The PDK used here is ASAP7 with modified .lib files: the timing, capacitance and power values were changed, while the .lef, .gds and wire RC files are unchanged. All results below are for the modified .lib, and differ from what the original PDK gives.

File: src/rtl/disp7seg_scan_n.sv
// Multiplexed common-anode 7-segment scanner with prescaler,
// PWM brightness, leading-zero blanking, per-digit blink and dead-time.
module disp7seg_scan_n #(
    parameter int NDIG         = 4,
    parameter int PRESCALE     = 1000,
    parameter int BRIGHT_W     = 3,
    parameter int BLINK_FRAMES = 64
) (
    input  logic                  clockscan,
    input  logic                  areset_n,
    input  logic                  clkenable,
    input  logic [4*NDIG-1:0]     digits,
    input  logic [NDIG-1:0]       dps,
    input  logic                  blank_lz,
    input  logic [NDIG-1:0]       blink_mask,
    input  logic [BRIGHT_W-1:0]   brightness,
    output logic [6:0]            seg_n,
    output logic                  dp_n,
    output logic [NDIG-1:0]       en_n,
    output logic                  frame_done
);

    localparam int PW = $clog2(PRESCALE);
    localparam int IW = $clog2(NDIG);
    localparam int OW = PW + BRIGHT_W + 1;
    localparam int FW = $clog2(BLINK_FRAMES + 1);

    localparam logic [PW-1:0] PLAST = PW'(PRESCALE - 1);
    localparam logic [IW-1:0] ILAST = IW'(NDIG - 1);
    localparam logic [FW-1:0] FLAST = FW'(BLINK_FRAMES - 1);

    logic [PW-1:0]       pcnt;
    logic [IW-1:0]       idx;
    logic [FW-1:0]       fcnt;
    logic                blink_phase;
    logic [BRIGHT_W-1:0] br;

    logic                slot_end;
    logic                frame_end;
    logic [OW-1:0]       on_prod;
    logic [OW-1:0]       on_cyc;
    logic [NDIG-1:0]     blank;
    logic                zero_above;
    logic [3:0]          cur;
    logic                lit;
    logic [NDIG-1:0]     en_d;
    logic [6:0]          seg_d;
    logic                dp_d;

    function automatic logic [6:0] hex7(input logic [3:0] v);
        logic [6:0] s;
        unique case (v)
            4'h0: s = 7'h7E;
            4'h1: s = 7'h30;
            4'h2: s = 7'h6D;
            4'h3: s = 7'h79;
            4'h4: s = 7'h33;
            4'h5: s = 7'h5B;
            4'h6: s = 7'h5F;
            4'h7: s = 7'h70;
            4'h8: s = 7'h7F;
            4'h9: s = 7'h7B;
            4'hA: s = 7'h77;
            4'hB: s = 7'h1F;
            4'hC: s = 7'h0D;
            4'hD: s = 7'h3D;
            4'hE: s = 7'h4F;
            4'hF: s = 7'h47;
        endcase
        return s;
    endfunction

    assign slot_end  = clkenable && (pcnt == PLAST);
    assign frame_end = slot_end && (idx == '0);

    // On-time threshold scales the slot length by (br+1)/2**BRIGHT_W
    assign on_prod = (OW'(br) + OW'(1)) * OW'(PRESCALE);
    assign on_cyc  = on_prod >> BRIGHT_W;

    // Per-digit blanking: blink phase, or all digits from here upward are zero
    always_comb begin
        blank      = '0;
        zero_above = 1'b1;
        for (int i = NDIG - 1; i >= 0; i--) begin
            zero_above = zero_above && (digits[4*i +: 4] == 4'h0);
            blank[i]   = (blink_mask[i] && blink_phase)
                       || (blank_lz && zero_above && (i != 0));
        end
    end

    assign cur = digits[{idx, 2'b00} +: 4];
    assign lit = (pcnt != '0) && (OW'(pcnt) < on_cyc) && !blank[idx];

    // Next-state of the pin drivers; dark whenever the digit is not lit
    always_comb begin
        en_d = '1;
        for (int i = 0; i < NDIG; i++) begin
            if (lit && (idx == IW'(i))) begin
                en_d[i] = 1'b0;
            end
        end
        seg_d = lit ? ~hex7(cur) : 7'h7F;
        dp_d  = lit ? ~dps[idx] : 1'b1;
    end

    // Scan prescaler, digit index, frame counter, blink phase, brightness latch
    always_ff @(posedge clockscan or negedge areset_n) begin
        if (!areset_n) begin
            pcnt        <= '0;
            idx         <= ILAST;
            fcnt        <= '0;
            blink_phase <= 1'b0;
            br          <= '0;
        end else begin
            if (pcnt == '0) begin
                br <= brightness;
            end
            if (clkenable) begin
                pcnt <= slot_end ? '0 : pcnt + PW'(1);
            end
            if (slot_end) begin
                idx <= (idx == '0) ? ILAST : idx - IW'(1);
            end
            if (frame_end) begin
                if (fcnt == FLAST) begin
                    fcnt        <= '0;
                    blink_phase <= ~blink_phase;
                end else begin
                    fcnt <= fcnt + FW'(1);
                end
            end
        end
    end

    // Registered pin drivers and frame pulse
    always_ff @(posedge clockscan or negedge areset_n) begin
        if (!areset_n) begin
            en_n       <= '1;
            seg_n      <= 7'h7F;
            dp_n       <= 1'b1;
            frame_done <= 1'b0;
        end else begin
            en_n       <= en_d;
            seg_n      <= seg_d;
            dp_n       <= dp_d;
            frame_done <= frame_end;
        end
    end

endmodule

File: config.mk
export PLATFORM = asap7
export DESIGN_NAME = disp7seg_scan_n
export DESIGN_NICKNAME = d
export VERILOG_FILES = /design/src/rtl/disp7seg_scan_n.sv
export SDC_FILE = /design/constraint.sdc
export NUM_CORES = 1
export LEC_CHECK = 0
export BC_NLDM_LIB_FILES = /design/modified/asap7sc7p5t_AO_RVT_FF_nldm_211120.lib /design/modified/asap7sc7p5t_INVBUF_RVT_FF_nldm_220122.lib /design/modified/asap7sc7p5t_OA_RVT_FF_nldm_211120.lib /design/modified/asap7sc7p5t_SIMPLE_RVT_FF_nldm_211120.lib /design/modified/asap7sc7p5t_SEQ_RVT_FF_nldm_220123.lib
export BUFFER_PORTS_ARGS = -buffer_cell BUFx4_ASAP7_75t_R
export CORE_ASPECT_RATIO = 1.5
export CORE_MARGIN = 1
export CORE_UTILIZATION = 61
export CORNER = BC
export CTS_CLUSTER_DIAMETER = 50
export CTS_CLUSTER_SIZE = 16
export DETAILED_ROUTE_END_ITERATION = 12
export GPL_ROUTABILITY_DRIVEN = 0
export PLACE_DENSITY = 0.95
export SYNTH_ARGS = -nofsm -noshare
export SYNTH_HDL_FRONTEND = slang
export SYNTH_SLANG_ARGS = --single-unit
File: constraint.sdc
# times in ps, capacitances in fF
create_clock -name clockscan -period 350 [get_ports clockscan]
set_input_delay 70 -clock clockscan [delete_from_list [all_inputs] [get_ports clockscan]]
set_output_delay 70 -clock clockscan [all_outputs]
set_load 3 [all_outputs]
File: asap7_excerpts/config.mk
# Some lines of asap7/config.mk
# The design's config.mk overrides what is set with ?=.
export DONT_USE_CELLS          = *x1p*_ASAP7* *xp*_ASAP7*
export DONT_USE_CELLS          += SDF* ICG*
export MIN_ROUTING_LAYER       ?= M2
export MIN_CLK_ROUTING_LAYER   ?= M4
export MAX_ROUTING_LAYER       ?= M7
File: asap7_excerpts/tech.lef
# Some lines of asap7/lef/asap7_tech_1x_201209.lef
LAYER M2
  TYPE ROUTING ;
  DIRECTION HORIZONTAL ;
  WIDTH 0.018 ;
  PITCH 0.045 0.036 ;
END M2
LAYER M3
  TYPE ROUTING ;
  DIRECTION VERTICAL ;
  PITCH 0.036 ;
  WIDTH 0.018 ;
END M3
LAYER M4
  TYPE ROUTING ;
  DIRECTION HORIZONTAL ;
  PITCH 0.048 ;
  WIDTH 0.024 ;
END M4
LAYER M5
  TYPE ROUTING ;
  DIRECTION VERTICAL ;
  PITCH 0.048 ;
  WIDTH 0.024 ;
END M5
LAYER M6
  TYPE ROUTING ;
  DIRECTION HORIZONTAL ;
  PITCH 0.064 ;
  WIDTH 0.032 ;
END M6
LAYER M7
  TYPE ROUTING ;
  DIRECTION VERTICAL ;
  PITCH 0.064 ;
  WIDTH 0.032 ;
  TYPE ROUTING ;
  DIRECTION VERTICAL ;
END M7
# Some lines of asap7/lef/asap7sc7p5t_28_R_1x_220121a.lef
SITE asap7sc7p5t
  CLASS CORE ;
  SIZE 0.054 BY 0.270 ;
END asap7sc7p5t
File: asap7_excerpts/setRC.tcl
# Some lines of asap7/setRC.tcl
# kohm/um and fF/um, for estimates until the routed wires are extracted.
set_layer_rc -layer M2 -resistance 4.62311E-02 -capacitance 1.84542E-01
set_layer_rc -layer M3 -resistance 3.63251E-02 -capacitance 1.53955E-01
set_layer_rc -layer M4 -resistance 2.03083E-02 -capacitance 1.89434E-01
set_layer_rc -layer M5 -resistance 1.93005E-02 -capacitance 1.71593E-01
set_layer_rc -layer M6 -resistance 1.18619E-02 -capacitance 1.76146E-01
set_layer_rc -layer M7 -resistance 1.25311E-02 -capacitance 1.47030E-01
set_wire_rc -signal -resistance 3.23151E-02 -capacitance 1.73323E-01
set_wire_rc -clock -resistance 5.13971E-02 -capacitance 1.44549E-01
File: asap7_excerpts/modified/cells.lib
/* modified .lib: these are not the original PDK's values */
/* Excerpt of the modified library that the flow read. It holds, for a selection of cell families,
   the type with the most instances after synthesis. Some cells of the worst setup path after
   synthesis are included. Delay tables are given for some arcs of that path, cut to the rows and
   columns near its slews and loads. Further tables are examples, with their first few index points
   only. Units and nominal conditions, the same in each file, are given once. Other cells,
   attributes and tables are omitted. */
/* /design/modified/asap7sc7p5t_AO_RVT_FF_nldm_211120.lib (modified) */
library (asap7sc7p5t_AO_RVT_FF_nldm_211120) {
  delay_model : table_lookup;
  capacitive_load_unit (1,ff);
  leakage_power_unit : "1pW";
  time_unit : "1ps";
  voltage_unit : "1V";
  nom_voltage : 0.77;
  lu_table_template (delay_template_7x7_x1) {
    variable_1 : input_net_transition;
    variable_2 : total_output_net_capacitance;
  }
  cell (AO21x1_ASAP7_75t_R) {
    area : 0.08748;
    leakage_power () {
      value : 77.0942;
    }
    pin (Y) {
      direction : output;
      function : "(A1 * A2) + (B)";
      timing () {
        related_pin : "A1";
        timing_sense : positive_unate;
        timing_type : combinational;
        cell_rise (delay_template_7x7_x1) {
          index_1 ("5, 10, 20");
          index_2 ("0.72, 1.44");
          values ( \
            "15.0127, 17.7822", \
            "16.0817, 18.8557", \
            "17.8515, 20.6763" \
          );
        }
      }
    }
    pin (A1) {
      direction : input;
      capacitance : 0.613808;
    }
    pin (A2) {
      direction : input;
      capacitance : 0.627831;
    }
    pin (B) {
      direction : input;
      capacitance : 0.628118;
    }
  }
}
/* /design/modified/asap7sc7p5t_INVBUF_RVT_FF_nldm_220122.lib (modified) */
library (asap7sc7p5t_INVBUF_RVT_FF_nldm_211120) {
  lu_table_template (delay_template_7x7_x1) {
    variable_1 : input_net_transition;
    variable_2 : total_output_net_capacitance;
  }
  power_lut_template (power_template_7x7_x1) {
    variable_1 : input_transition_time;
    variable_2 : total_output_net_capacitance;
  }
  cell (BUFx6f_ASAP7_75t_R) {
    area : 0.1458;
    leakage_power () {
      value : 253.102;
    }
    pin (Y) {
      direction : output;
      function : "A";
      timing () {
        related_pin : "A";
        timing_sense : positive_unate;
        timing_type : combinational;
        cell_rise (delay_template_7x7_x1) {
          index_1 ("5, 10");
          index_2 ("2.88, 5.76, 11.52");
          values ( \
            "9.94984, 11.4617, 14.0761", \
            "11.3521, 12.8563, 15.448" \
          );
        }
      }
    }
    pin (A) {
      direction : input;
      capacitance : 1.31983;
    }
  }
  cell (INVx1_ASAP7_75t_R) {
    area : 0.04374;
    leakage_power () {
      value : 25.1145;
    }
    pin (Y) {
      direction : output;
      function : "!A";
      timing () {
        related_pin : "A";
        timing_sense : negative_unate;
        timing_type : combinational;
        cell_fall (delay_template_7x7_x1) {
          index_1 ("5, 10");
          index_2 ("1.44, 2.88, 5.76");
          values ( \
            "4.78409, 7.29701, 12.2994", \
            "5.95253, 8.52727, 13.4809" \
          );
        }
      }
      internal_power () {
        related_pin : "A";
        rise_power (power_template_7x7_x1) {
          index_1 ("5, 10");
          index_2 ("0.72, 1.44, 2.88");
          values ( \
            "0.115524, 0.118979, 0.121814", \
            "0.11123, 0.11331, 0.115414" \
          );
        }
      }
    }
    pin (A) {
      direction : input;
      capacitance : 0.642693;
    }
  }
}
/* /design/modified/asap7sc7p5t_OA_RVT_FF_nldm_211120.lib (modified) */
library (asap7sc7p5t_OA_RVT_FF_nldm_211120) {
  lu_table_template (delay_template_7x7_x1) {
    variable_1 : input_net_transition;
    variable_2 : total_output_net_capacitance;
  }
  power_lut_template (power_template_7x7_x1) {
    variable_1 : input_transition_time;
    variable_2 : total_output_net_capacitance;
  }
  cell (OA211x2_ASAP7_75t_R) {
    area : 0.11664;
    leakage_power () {
      value : 108.771;
    }
    pin (Y) {
      direction : output;
      function : "(A1 * B * C) + (A2 * B * C)";
      timing () {
        related_pin : "A1";
        timing_sense : positive_unate;
        timing_type : combinational;
        cell_rise (delay_template_7x7_x1) {
          index_1 ("5, 10");
          index_2 ("1.44, 2.88, 5.76");
          values ( \
            "22.4564, 25.8025, 31.3288", \
            "24.1033, 27.3383, 32.8912" \
          );
        }
      }
      internal_power () {
        related_pin : "C";
        when : "(!A1 * A2 * B)";
        rise_power (power_template_7x7_x1) {
          index_1 ("5, 10, 20");
          index_2 ("1.44, 2.88");
          values ( \
            "0.174147, 0.1787", \
            "0.172532, 0.176931", \
            "0.170528, 0.174244" \
          );
        }
      }
    }
    pin (A1) {
      direction : input;
      capacitance : 0.443756;
    }
    pin (A2) {
      direction : input;
      capacitance : 0.467744;
    }
    pin (B) {
      direction : input;
      capacitance : 0.358354;
    }
    pin (C) {
      direction : input;
      capacitance : 0.366754;
    }
  }
}
/* /design/modified/asap7sc7p5t_SIMPLE_RVT_FF_nldm_211120.lib (modified) */
library (asap7sc7p5t_SIMPLE_RVT_FF_nldm_250407) {
  lu_table_template (delay_template_7x7) {
    variable_1 : input_net_transition;
    variable_2 : total_output_net_capacitance;
  }
  cell (AND2x2_ASAP7_75t_R) {
    area : 0.08748;
    cell_leakage_power : 61.231;
    leakage_power () {
      value : 61.231;
    }
    pin (Y) {
      direction : output;
      function : "(A * B)";
      timing () {
        related_pin : "A";
        timing_sense : positive_unate;
        timing_type : combinational;
        cell_rise (delay_template_7x7) {
          index_1 ("5, 10, 20");
          index_2 ("1.44, 2.88");
          values ( \
            "15.0996, 17.6851", \
            "16.1074, 18.6905", \
            "17.9061, 20.5029" \
          );
        }
      }
    }
    pin (A) {
      direction : input;
      capacitance : 0.480698;
    }
    pin (B) {
      direction : input;
      capacitance : 0.490459;
    }
  }
  cell (MAJx2_ASAP7_75t_R) {
    area : 0.13122;
    cell_leakage_power : 87.3728;
    leakage_power () {
      value : 87.3728;
    }
    pin (Y) {
      direction : output;
      function : "(A * B) + (A * C) + (B * C)";
      timing () {
        related_pin : "A";
        timing_sense : positive_unate;
        timing_type : combinational;
        cell_rise (delay_template_7x7) {
          index_1 ("5, 10");
          index_2 ("1.44, 2.88");
          values ( \
            "17.2482, 19.9167", \
            "18.7472, 21.4116" \
          );
        }
      }
    }
    pin (A) {
      direction : input;
      capacitance : 0.798708;
    }
    pin (B) {
      direction : input;
      capacitance : 1.51335;
    }
    pin (C) {
      direction : input;
      capacitance : 1.30324;
    }
  }
  cell (NAND2x1_ASAP7_75t_R) {
    area : 0.08748;
    cell_leakage_power : 56.2276;
    leakage_power () {
      value : 56.2276;
    }
    pin (Y) {
      direction : output;
      function : "(!A) + (!B)";
      timing () {
        related_pin : "A";
        timing_sense : negative_unate;
        timing_type : combinational;
        cell_rise (delay_template_7x7) {
          index_1 ("5, 10, 20");
          index_2 ("0.72, 1.44");
          values ( \
            "9.77122, 12.2941", \
            "11.8364, 14.3743", \
            "15.4908, 18.5105" \
          );
        }
      }
    }
    pin (A) {
      direction : input;
      capacitance : 1.19767;
    }
    pin (B) {
      direction : input;
      capacitance : 1.19941;
    }
  }
  cell (NOR2x1_ASAP7_75t_R) {
    area : 0.08748;
    cell_leakage_power : 26.6063;
    leakage_power () {
      value : 26.6063;
    }
    pin (Y) {
      direction : output;
      function : "(!A * !B)";
      timing () {
        related_pin : "A";
        timing_sense : negative_unate;
        timing_type : combinational;
        cell_rise (delay_template_7x7) {
          index_1 ("5, 10");
          index_2 ("0.72, 1.44, 2.88");
          values ( \
            "5.28561, 6.75721, 9.63547", \
            "6.23502, 7.75359, 10.6463" \
          );
        }
      }
    }
    pin (A) {
      direction : input;
      capacitance : 1.01318;
    }
    pin (B) {
      direction : input;
      capacitance : 1.0269;
    }
  }
  cell (OR2x2_ASAP7_75t_R) {
    area : 0.08748;
    cell_leakage_power : 115.343;
    leakage_power () {
      value : 115.343;
    }
    pin (Y) {
      direction : output;
      function : "(A) + (B)";
    }
    pin (A) {
      direction : input;
      capacitance : 0.574119;
    }
    pin (B) {
      direction : input;
      capacitance : 0.572042;
    }
  }
  cell (OR4x1_ASAP7_75t_R) {
    area : 0.10206;
    pin (Y) {
      direction : output;
      function : "(A) + (B) + (C) + (D)";
      timing () {
        related_pin : "D";
        timing_sense : positive_unate;
        timing_type : combinational;
        cell_fall (delay_template_7x7) {
          index_1 ("5, 10, 20");
          index_2 ("1.44, 2.88, 5.76");
          values ( \
            "21.5499, 25.1272, 31.1491", \
            "22.1525, 25.726, 31.7474", \
            "23.3032, 26.8766, 32.887" \
          );
        }
      }
    }
    pin (A) {
      direction : input;
      capacitance : 0.65693;
    }
    pin (B) {
      direction : input;
      capacitance : 0.613645;
    }
    pin (C) {
      direction : input;
      capacitance : 0.612334;
    }
    pin (D) {
      direction : input;
      capacitance : 0.630443;
    }
  }
  cell (OR5x1_ASAP7_75t_R) {
    area : 0.11664;
    pin (Y) {
      direction : output;
      function : "(A) + (B) + (C) + (D) + (E)";
      timing () {
        related_pin : "D";
        timing_sense : positive_unate;
        timing_type : combinational;
        cell_fall (delay_template_7x7) {
          index_1 ("10, 20");
          index_2 ("0.72, 1.44");
          values ( \
            "24.2811, 26.6953", \
            "25.5376, 27.9517" \
          );
        }
      }
      timing () {
        related_pin : "E";
        timing_sense : positive_unate;
        timing_type : combinational;
        cell_fall (delay_template_7x7) {
          index_1 ("10, 20, 40");
          index_2 ("0.72, 1.44, 2.88, 5.76");
          values ( \
            "24.5814, 26.9884, 30.9119, 37.3678", \
            "25.6867, 28.0957, 32.0137, 38.4599", \
            "27.4938, 29.914, 33.836, 40.3062" \
          );
        }
      }
    }
    pin (A) {
      direction : input;
      capacitance : 0.56734;
    }
    pin (B) {
      direction : input;
      capacitance : 0.522478;
    }
    pin (C) {
      direction : input;
      capacitance : 0.520474;
    }
    pin (D) {
      direction : input;
      capacitance : 0.52088;
    }
    pin (E) {
      direction : input;
      capacitance : 0.561649;
    }
  }
  cell (TIEHIx1_ASAP7_75t_R) {
    area : 0.04374;
    cell_leakage_power : 0.882143;
    leakage_power () {
      value : 0.882143;
    }
    pin (H) {
      direction : output;
      function : "1";
    }
  }
  cell (XNOR2x2_ASAP7_75t_R) {
    area : 0.16038;
    cell_leakage_power : 166.714;
    leakage_power () {
      value : 166.714;
    }
    pin (Y) {
      direction : output;
      function : "(A * B) + (!A * !B)";
      timing () {
        related_pin : "B";
        timing_sense : non_unate;
        timing_type : combinational;
        cell_rise (delay_template_7x7) {
          index_1 ("5, 10");
          index_2 ("1.44, 2.88, 5.76");
          values ( \
            "21.2944, 23.6812, 27.9463", \
            "22.8354, 25.2148, 29.4851" \
          );
        }
      }
    }
    pin (A) {
      direction : input;
      capacitance : 1.01731;
    }
    pin (B) {
      direction : input;
      capacitance : 0.95348;
    }
  }
}
/* /design/modified/asap7sc7p5t_SEQ_RVT_FF_nldm_220123.lib (modified) */
library (asap7sc7p5t_SEQ_RVT_FF_nldm_220123) {
  lu_table_template (delay_template_7x7) {
    variable_1 : input_net_transition;
    variable_2 : total_output_net_capacitance;
  }
  power_lut_template (passive_power_template_7x1) {
    variable_1 : input_transition_time;
  }
  cell (DFFASRHQNx1_ASAP7_75t_R) {
    area : 0.37908;
    leakage_power () {
      value : 169.697;
    }
    pin (QN) {
      direction : output;
      function : "IQN";
      timing () {
        related_pin : "CLK";
        timing_sense : non_unate;
        timing_type : rising_edge;
        cell_rise (delay_template_7x7) {
          index_1 ("5, 10");
          index_2 ("0.72, 1.44");
          values ( \
            "25.4913, 27.9283", \
            "26.5367, 28.9807" \
          );
        }
      }
    }
    pin (CLK) {
      direction : input;
      capacitance : 0.483026;
      internal_power () {
        when : "(!D * !RESETN * !SETN * !QN)";
        rise_power (passive_power_template_7x1) {
          index_1 ("5, 10");
          values ( \
            "0.27429, 0.270321" \
          );
        }
      }
    }
    pin (D) {
      direction : input;
      capacitance : 0.598492;
    }
    pin (RESETN) {
      direction : input;
      capacitance : 0.770793;
    }
    pin (SETN) {
      direction : input;
      capacitance : 1.11788;
    }
    ff (IQN,IQNN) {
      clear : "!SETN";
      clocked_on : "CLK";
      next_state : "!D";
      preset : "!RESETN";
    }
  }
}
The following results are with the modified .lib, not the original.
[Use of the excerpt's cells after synthesis]
Instances and area
  INVx1: number 40, area of all instances 1.750 um^2
  DFFASRHQNx1: number 36, area of all instances 13.647 um^2
  NOR2x1: number 16, area of all instances 1.400 um^2
  OA211x2: number 15, area of all instances 1.750 um^2
  AO21x1: number 13, area of all instances 1.137 um^2
  NAND2x1: number 13, area of all instances 1.137 um^2
  XNOR2x2: number 10, area of all instances 1.604 um^2
  OR2x2: number 9, area of all instances 0.787 um^2
  OR5x1: number 8, area of all instances 0.933 um^2
  AND2x2: number 7, area of all instances 0.612 um^2
  BUFx6f: number 4, area of all instances 0.583 um^2
  OR4x1: number 3, area of all instances 0.306 um^2
  MAJx2: number 2, area of all instances 0.262 um^2
  TIEHIx1: number 1, area of all instances 0.044 um^2
  other types (19): number 60, area of all instances 7.071 um^2
  total: number 237, area of all instances 33.024 um^2

[Cell delays on the worst setup path before layout]
No wires, ideal clock.
Launch
  path kind: input to register
  arrival at the input port: 70.0 ps
Arc by arc
  INVx1: timing arc A to Y, edge in and out rise to fall, slew at the input 0.0 ps, fanout 4, load 2.72 fF, arc delay 5.8 ps, arrival at the output 75.8 ps
  OR4x1: timing arc D to Y, edge in and out fall to fall, slew at the input 10.5 ps, fanout 2, load 1.72 fF, arc delay 22.9 ps, arrival at the output 98.7 ps
  OR5x1: timing arc D to Y, edge in and out fall to fall, slew at the input 11.5 ps, fanout 2, load 1.13 fF, arc delay 25.9 ps, arrival at the output 124.6 ps
  OR5x1: timing arc E to Y, edge in and out fall to fall, slew at the input 10.3 ps, fanout 4, load 3.10 fF, arc delay 31.5 ps, arrival at the output 156.0 ps
  OR5x1: timing arc E to Y, edge in and out fall to fall, slew at the input 18.0 ps, fanout 1, load 0.86 fF, arc delay 25.9 ps, arrival at the output 182.0 ps
  XNOR2x2: timing arc B to Y, edge in and out fall to rise, slew at the input 9.2 ps, fanout 1, load 0.60 fF, arc delay 21.2 ps, arrival at the output 203.2 ps
End of the path
  data arrival time: 203.2 ps
  data required time: 339.9 ps
  slack: 136.7 ps

The following results are with the modified .lib, not the original.
==> results.cfg <==
[run_status]
outcome = finished, final reports clean

[setup_path]
critPathRequiredTime_ps = 378
path_max_fanout = 25
worstPathArrival_ps = 277
rrSetupSlack_ps = 101
critical_path.cell_chain = NAND2x1 > AO21x1 > OA211x2 > OR5x1 > AO221x2
slowest_delay_ps = 71
critPathKind = flop to flop
end_kind = flop
crit-reg2reg-launch = idx[0]$_DFFE_PN1P_
slowest_stage = DFFASRHQNx1
r2r-end = seg_n[2]$_DFF_PN1_
ff2ff_path_depth = 5
cp-start-kind = flop

[place]
placed_cell_area_um2 = 39.7
portBuffers = 43
hpwl_um = 441
place_ws_ps = 96.6

[sta]
skew_ps = 3.77
fin_crit_sh_pct = 71.1
post-route-min-period_ps = 249
slew_viol_final = 0
finalSetupViolations = 0
timing.setup.tns_ps = 0
slew_headroom_pct = 67.4
setup_ws_ps = 101
tightest_slew_ps = 104
fmax_ghz = 4.02
rsz0062_at_grt = no
hold_viol = 0

[synthesis]
syn_avg_cell_area_um2 = 0.139
yosys_warnings = 1
syn_inst = 237
yosysMostFrequentCell = INVx1
synth_flop_cell = DFFASRHQNx1
netlist.top_cell.by_area = DFFASRHQNx1
synth_area_leaders = DFFASRHQNx1 (41%), INVx1 (5.3%), OA211x2 (5.3%)
yosysSeqAreaShare_pct = 41.3
syn_area_um2 = 33.0
synth_seq_cells = 36
synth_top_area_share_pct = 41.3
yosys-top-cells-count = INVx1 (40), DFFASRHQNx1 (36), NOR2x1 (16)
synth_cell_types = 33
async_flop_share_pct = 100

[clock_network]
clk_path_buf_depth = 2
tritoncts = done
holdBufCountCts = 0
htreeDepth = 2
cts-root-buf = BUFx2
clk_transition_reported_paths_ps = 20
cts_sinks = 36
cts_resized = 0
cts_made_buffers = 5
clock_latency_ps = 34
cts_setup_buffers = 0

[global_route]
grt_overflow = 0
grt_max_degree = 37
grt_pass1_vias = 2272
grt_use_total_pct = 8.17
grt_pass1_wl_um = 962

[die]
dieHeight_um = 11.0
dieWidth_um = 8.01
start_util_pct = 62.4
die-area_um2 = 88.2
ioPinCount = 44
core_um2 = 52.9
row_count = 33

[hold_path]
worstHoldStart = fcnt[6]$_DFFE_PN0P_
hold_path.class = flop to flop
min_to = fcnt[6]$_DFFE_PN0P_
hold_path_depth = 2

[routing]
routed_wirelength_um = 558
drc = 0
routedWlPerCell_um = 1.48
firstDrtPassIters = 2
first_iter_violations = 48
via_count = 2293
ant_nets = 0
vias_per_cell = 6.08

[power_and_ir_drop]
power_density_nw_per_um2 = 13400
irDropWorstVdd_mv = 2.87
total_power_mw = 0.542
p_leak_nw = 20.7

[run]
cap_violations = 0

[cells_and_area]
num_antenna_cells = 0
finalNetCount = 342
syn2layout_area_growth_pct = 22.3
drive_gt1_share_pct = 38.6
n_fill_cell = 293
stdcell_area_um2 = 40.4
==> cells in the final DEF, fill, tap and decap left out, types with 6 or more instances in the layout <==
| cell | count |
|---|---|
| AND2x2 | 7 |
| AO21x1 | 13 |
| BUFx2 | 6 |
| BUFx4 | 43 |
| DFFASRHQNx1 | 36 |
| INVx1 | 40 |
| NAND2x1 | 13 |
| NOR2x1 | 16 |
| OA211x2 | 15 |
| OA21x2 | 8 |
| OR2x2 | 9 |
| OR3x1 | 8 |
| OR5x1 | 8 |
| TIEHIx1 | 36 |
| XNOR2x2 | 10 |
| XOR2x2 | 9 |
==> sequential cells by signal, indices dropped and copies added (netlist names) <==
name         flops
blink_phase      1
br               3
dp_n             1
en_n             4
fcnt             7
frame_done       1
idx              2
pcnt            10
seg_n            7
==> report_power, final <==
group	switching (mW)	internal, mW
logic	0.101	0.144
clock network	0.0464	0.0291
registers	0.0628	0.158
==> per-stage QoR <==
stage / std cells / hold slack [ps] / util, %
2_1_floorplan: 272 / 33.5 / -
3_3_place_gp: 370 / 34.5 / 75.1
3_5_place_dp: 370 / 35.5 / 75.1
4_1_cts: 377 / 35.6 / 76.3
5_1_grt: 377 / 36.3 / 76.3
6_report: 377 / 35.4 / 76.3
==> routing by layer <==
metal / global-route usage [%] / vias to the layer above / wire (um)
M5: 3.65 / 0 / 28
M3: 18.5 / 127 / 309
M2: 15.5 / 1230 / 181
M6: 0 / 0 / 0
M4: 1.93 / 31 / 39
M1: - / 905 / -
M7: 0 / - / 0
==> area by class of cell <==
type,count,area (um^2),area share [%]
Clock buffer,7,0.671,1.66
Inverter,41,1.81,4.47
Multi-Input combinational cell,148,16.4,40.6
Sequential cell,36,13.6,33.8
Tap cell,66,1.92,4.76
Tie cell,36,1.57,3.90
Timing Repair Buffer,43,4.39,10.9
==> how the worst max path moves through the flow <==
stage / cells past startpoint / to / slack [ps] / startpoint
2_1_floorplan: 6 / blink_phase$_DFFE_PN0P_ / 137 / clkenable
3_5_place_dp: 7 / blink_phase$_DFFE_PN0P_ / 97 / clkenable
3_3_place_gp: 7 / blink_phase$_DFFE_PN0P_ / 100 / clkenable
4_1_cts: 5 / seg_n[5]$_DFF_PN1_ / 102 / idx[0]$_DFFE_PN1P_
5_1_grt: 5 / seg_n[4]$_DFF_PN1_ / 95 / idx[0]$_DFFE_PN1P_
6_report: 5 / seg_n[2]$_DFF_PN1_ / 101 / idx[0]$_DFFE_PN1P_
==> worst max-delay path: cells and delay by family, from the launching register on <==
kind             cells  cell delay, ps
AO/OA/AOI/OAI        3              96
AND/OR/NAND/NOR      2              76
flip-flops           1              71
==> kinds of logic (layout without fill, tap and decap cells) <==
| family | Yosys count | in the layout | share of synthesized area, % |
|---|---|---|---|
| AO/OA/AOI/OAI | 50 | 50 | 17.5 |
| XOR/XNOR | 20 | 20 | 9.76 |
| adder cells (fa/ha/maj) | 2 | 2 | 0.795 |
| buffers and inverters | 52 | 91 | 8.92 |
| flip-flops | 36 | 36 | 41.3 |
| other | 1 | 36 | 0.132 |
| AND/OR/NAND/NOR | 76 | 76 | 21.5 |
Power figures use the tool's default switching activity.
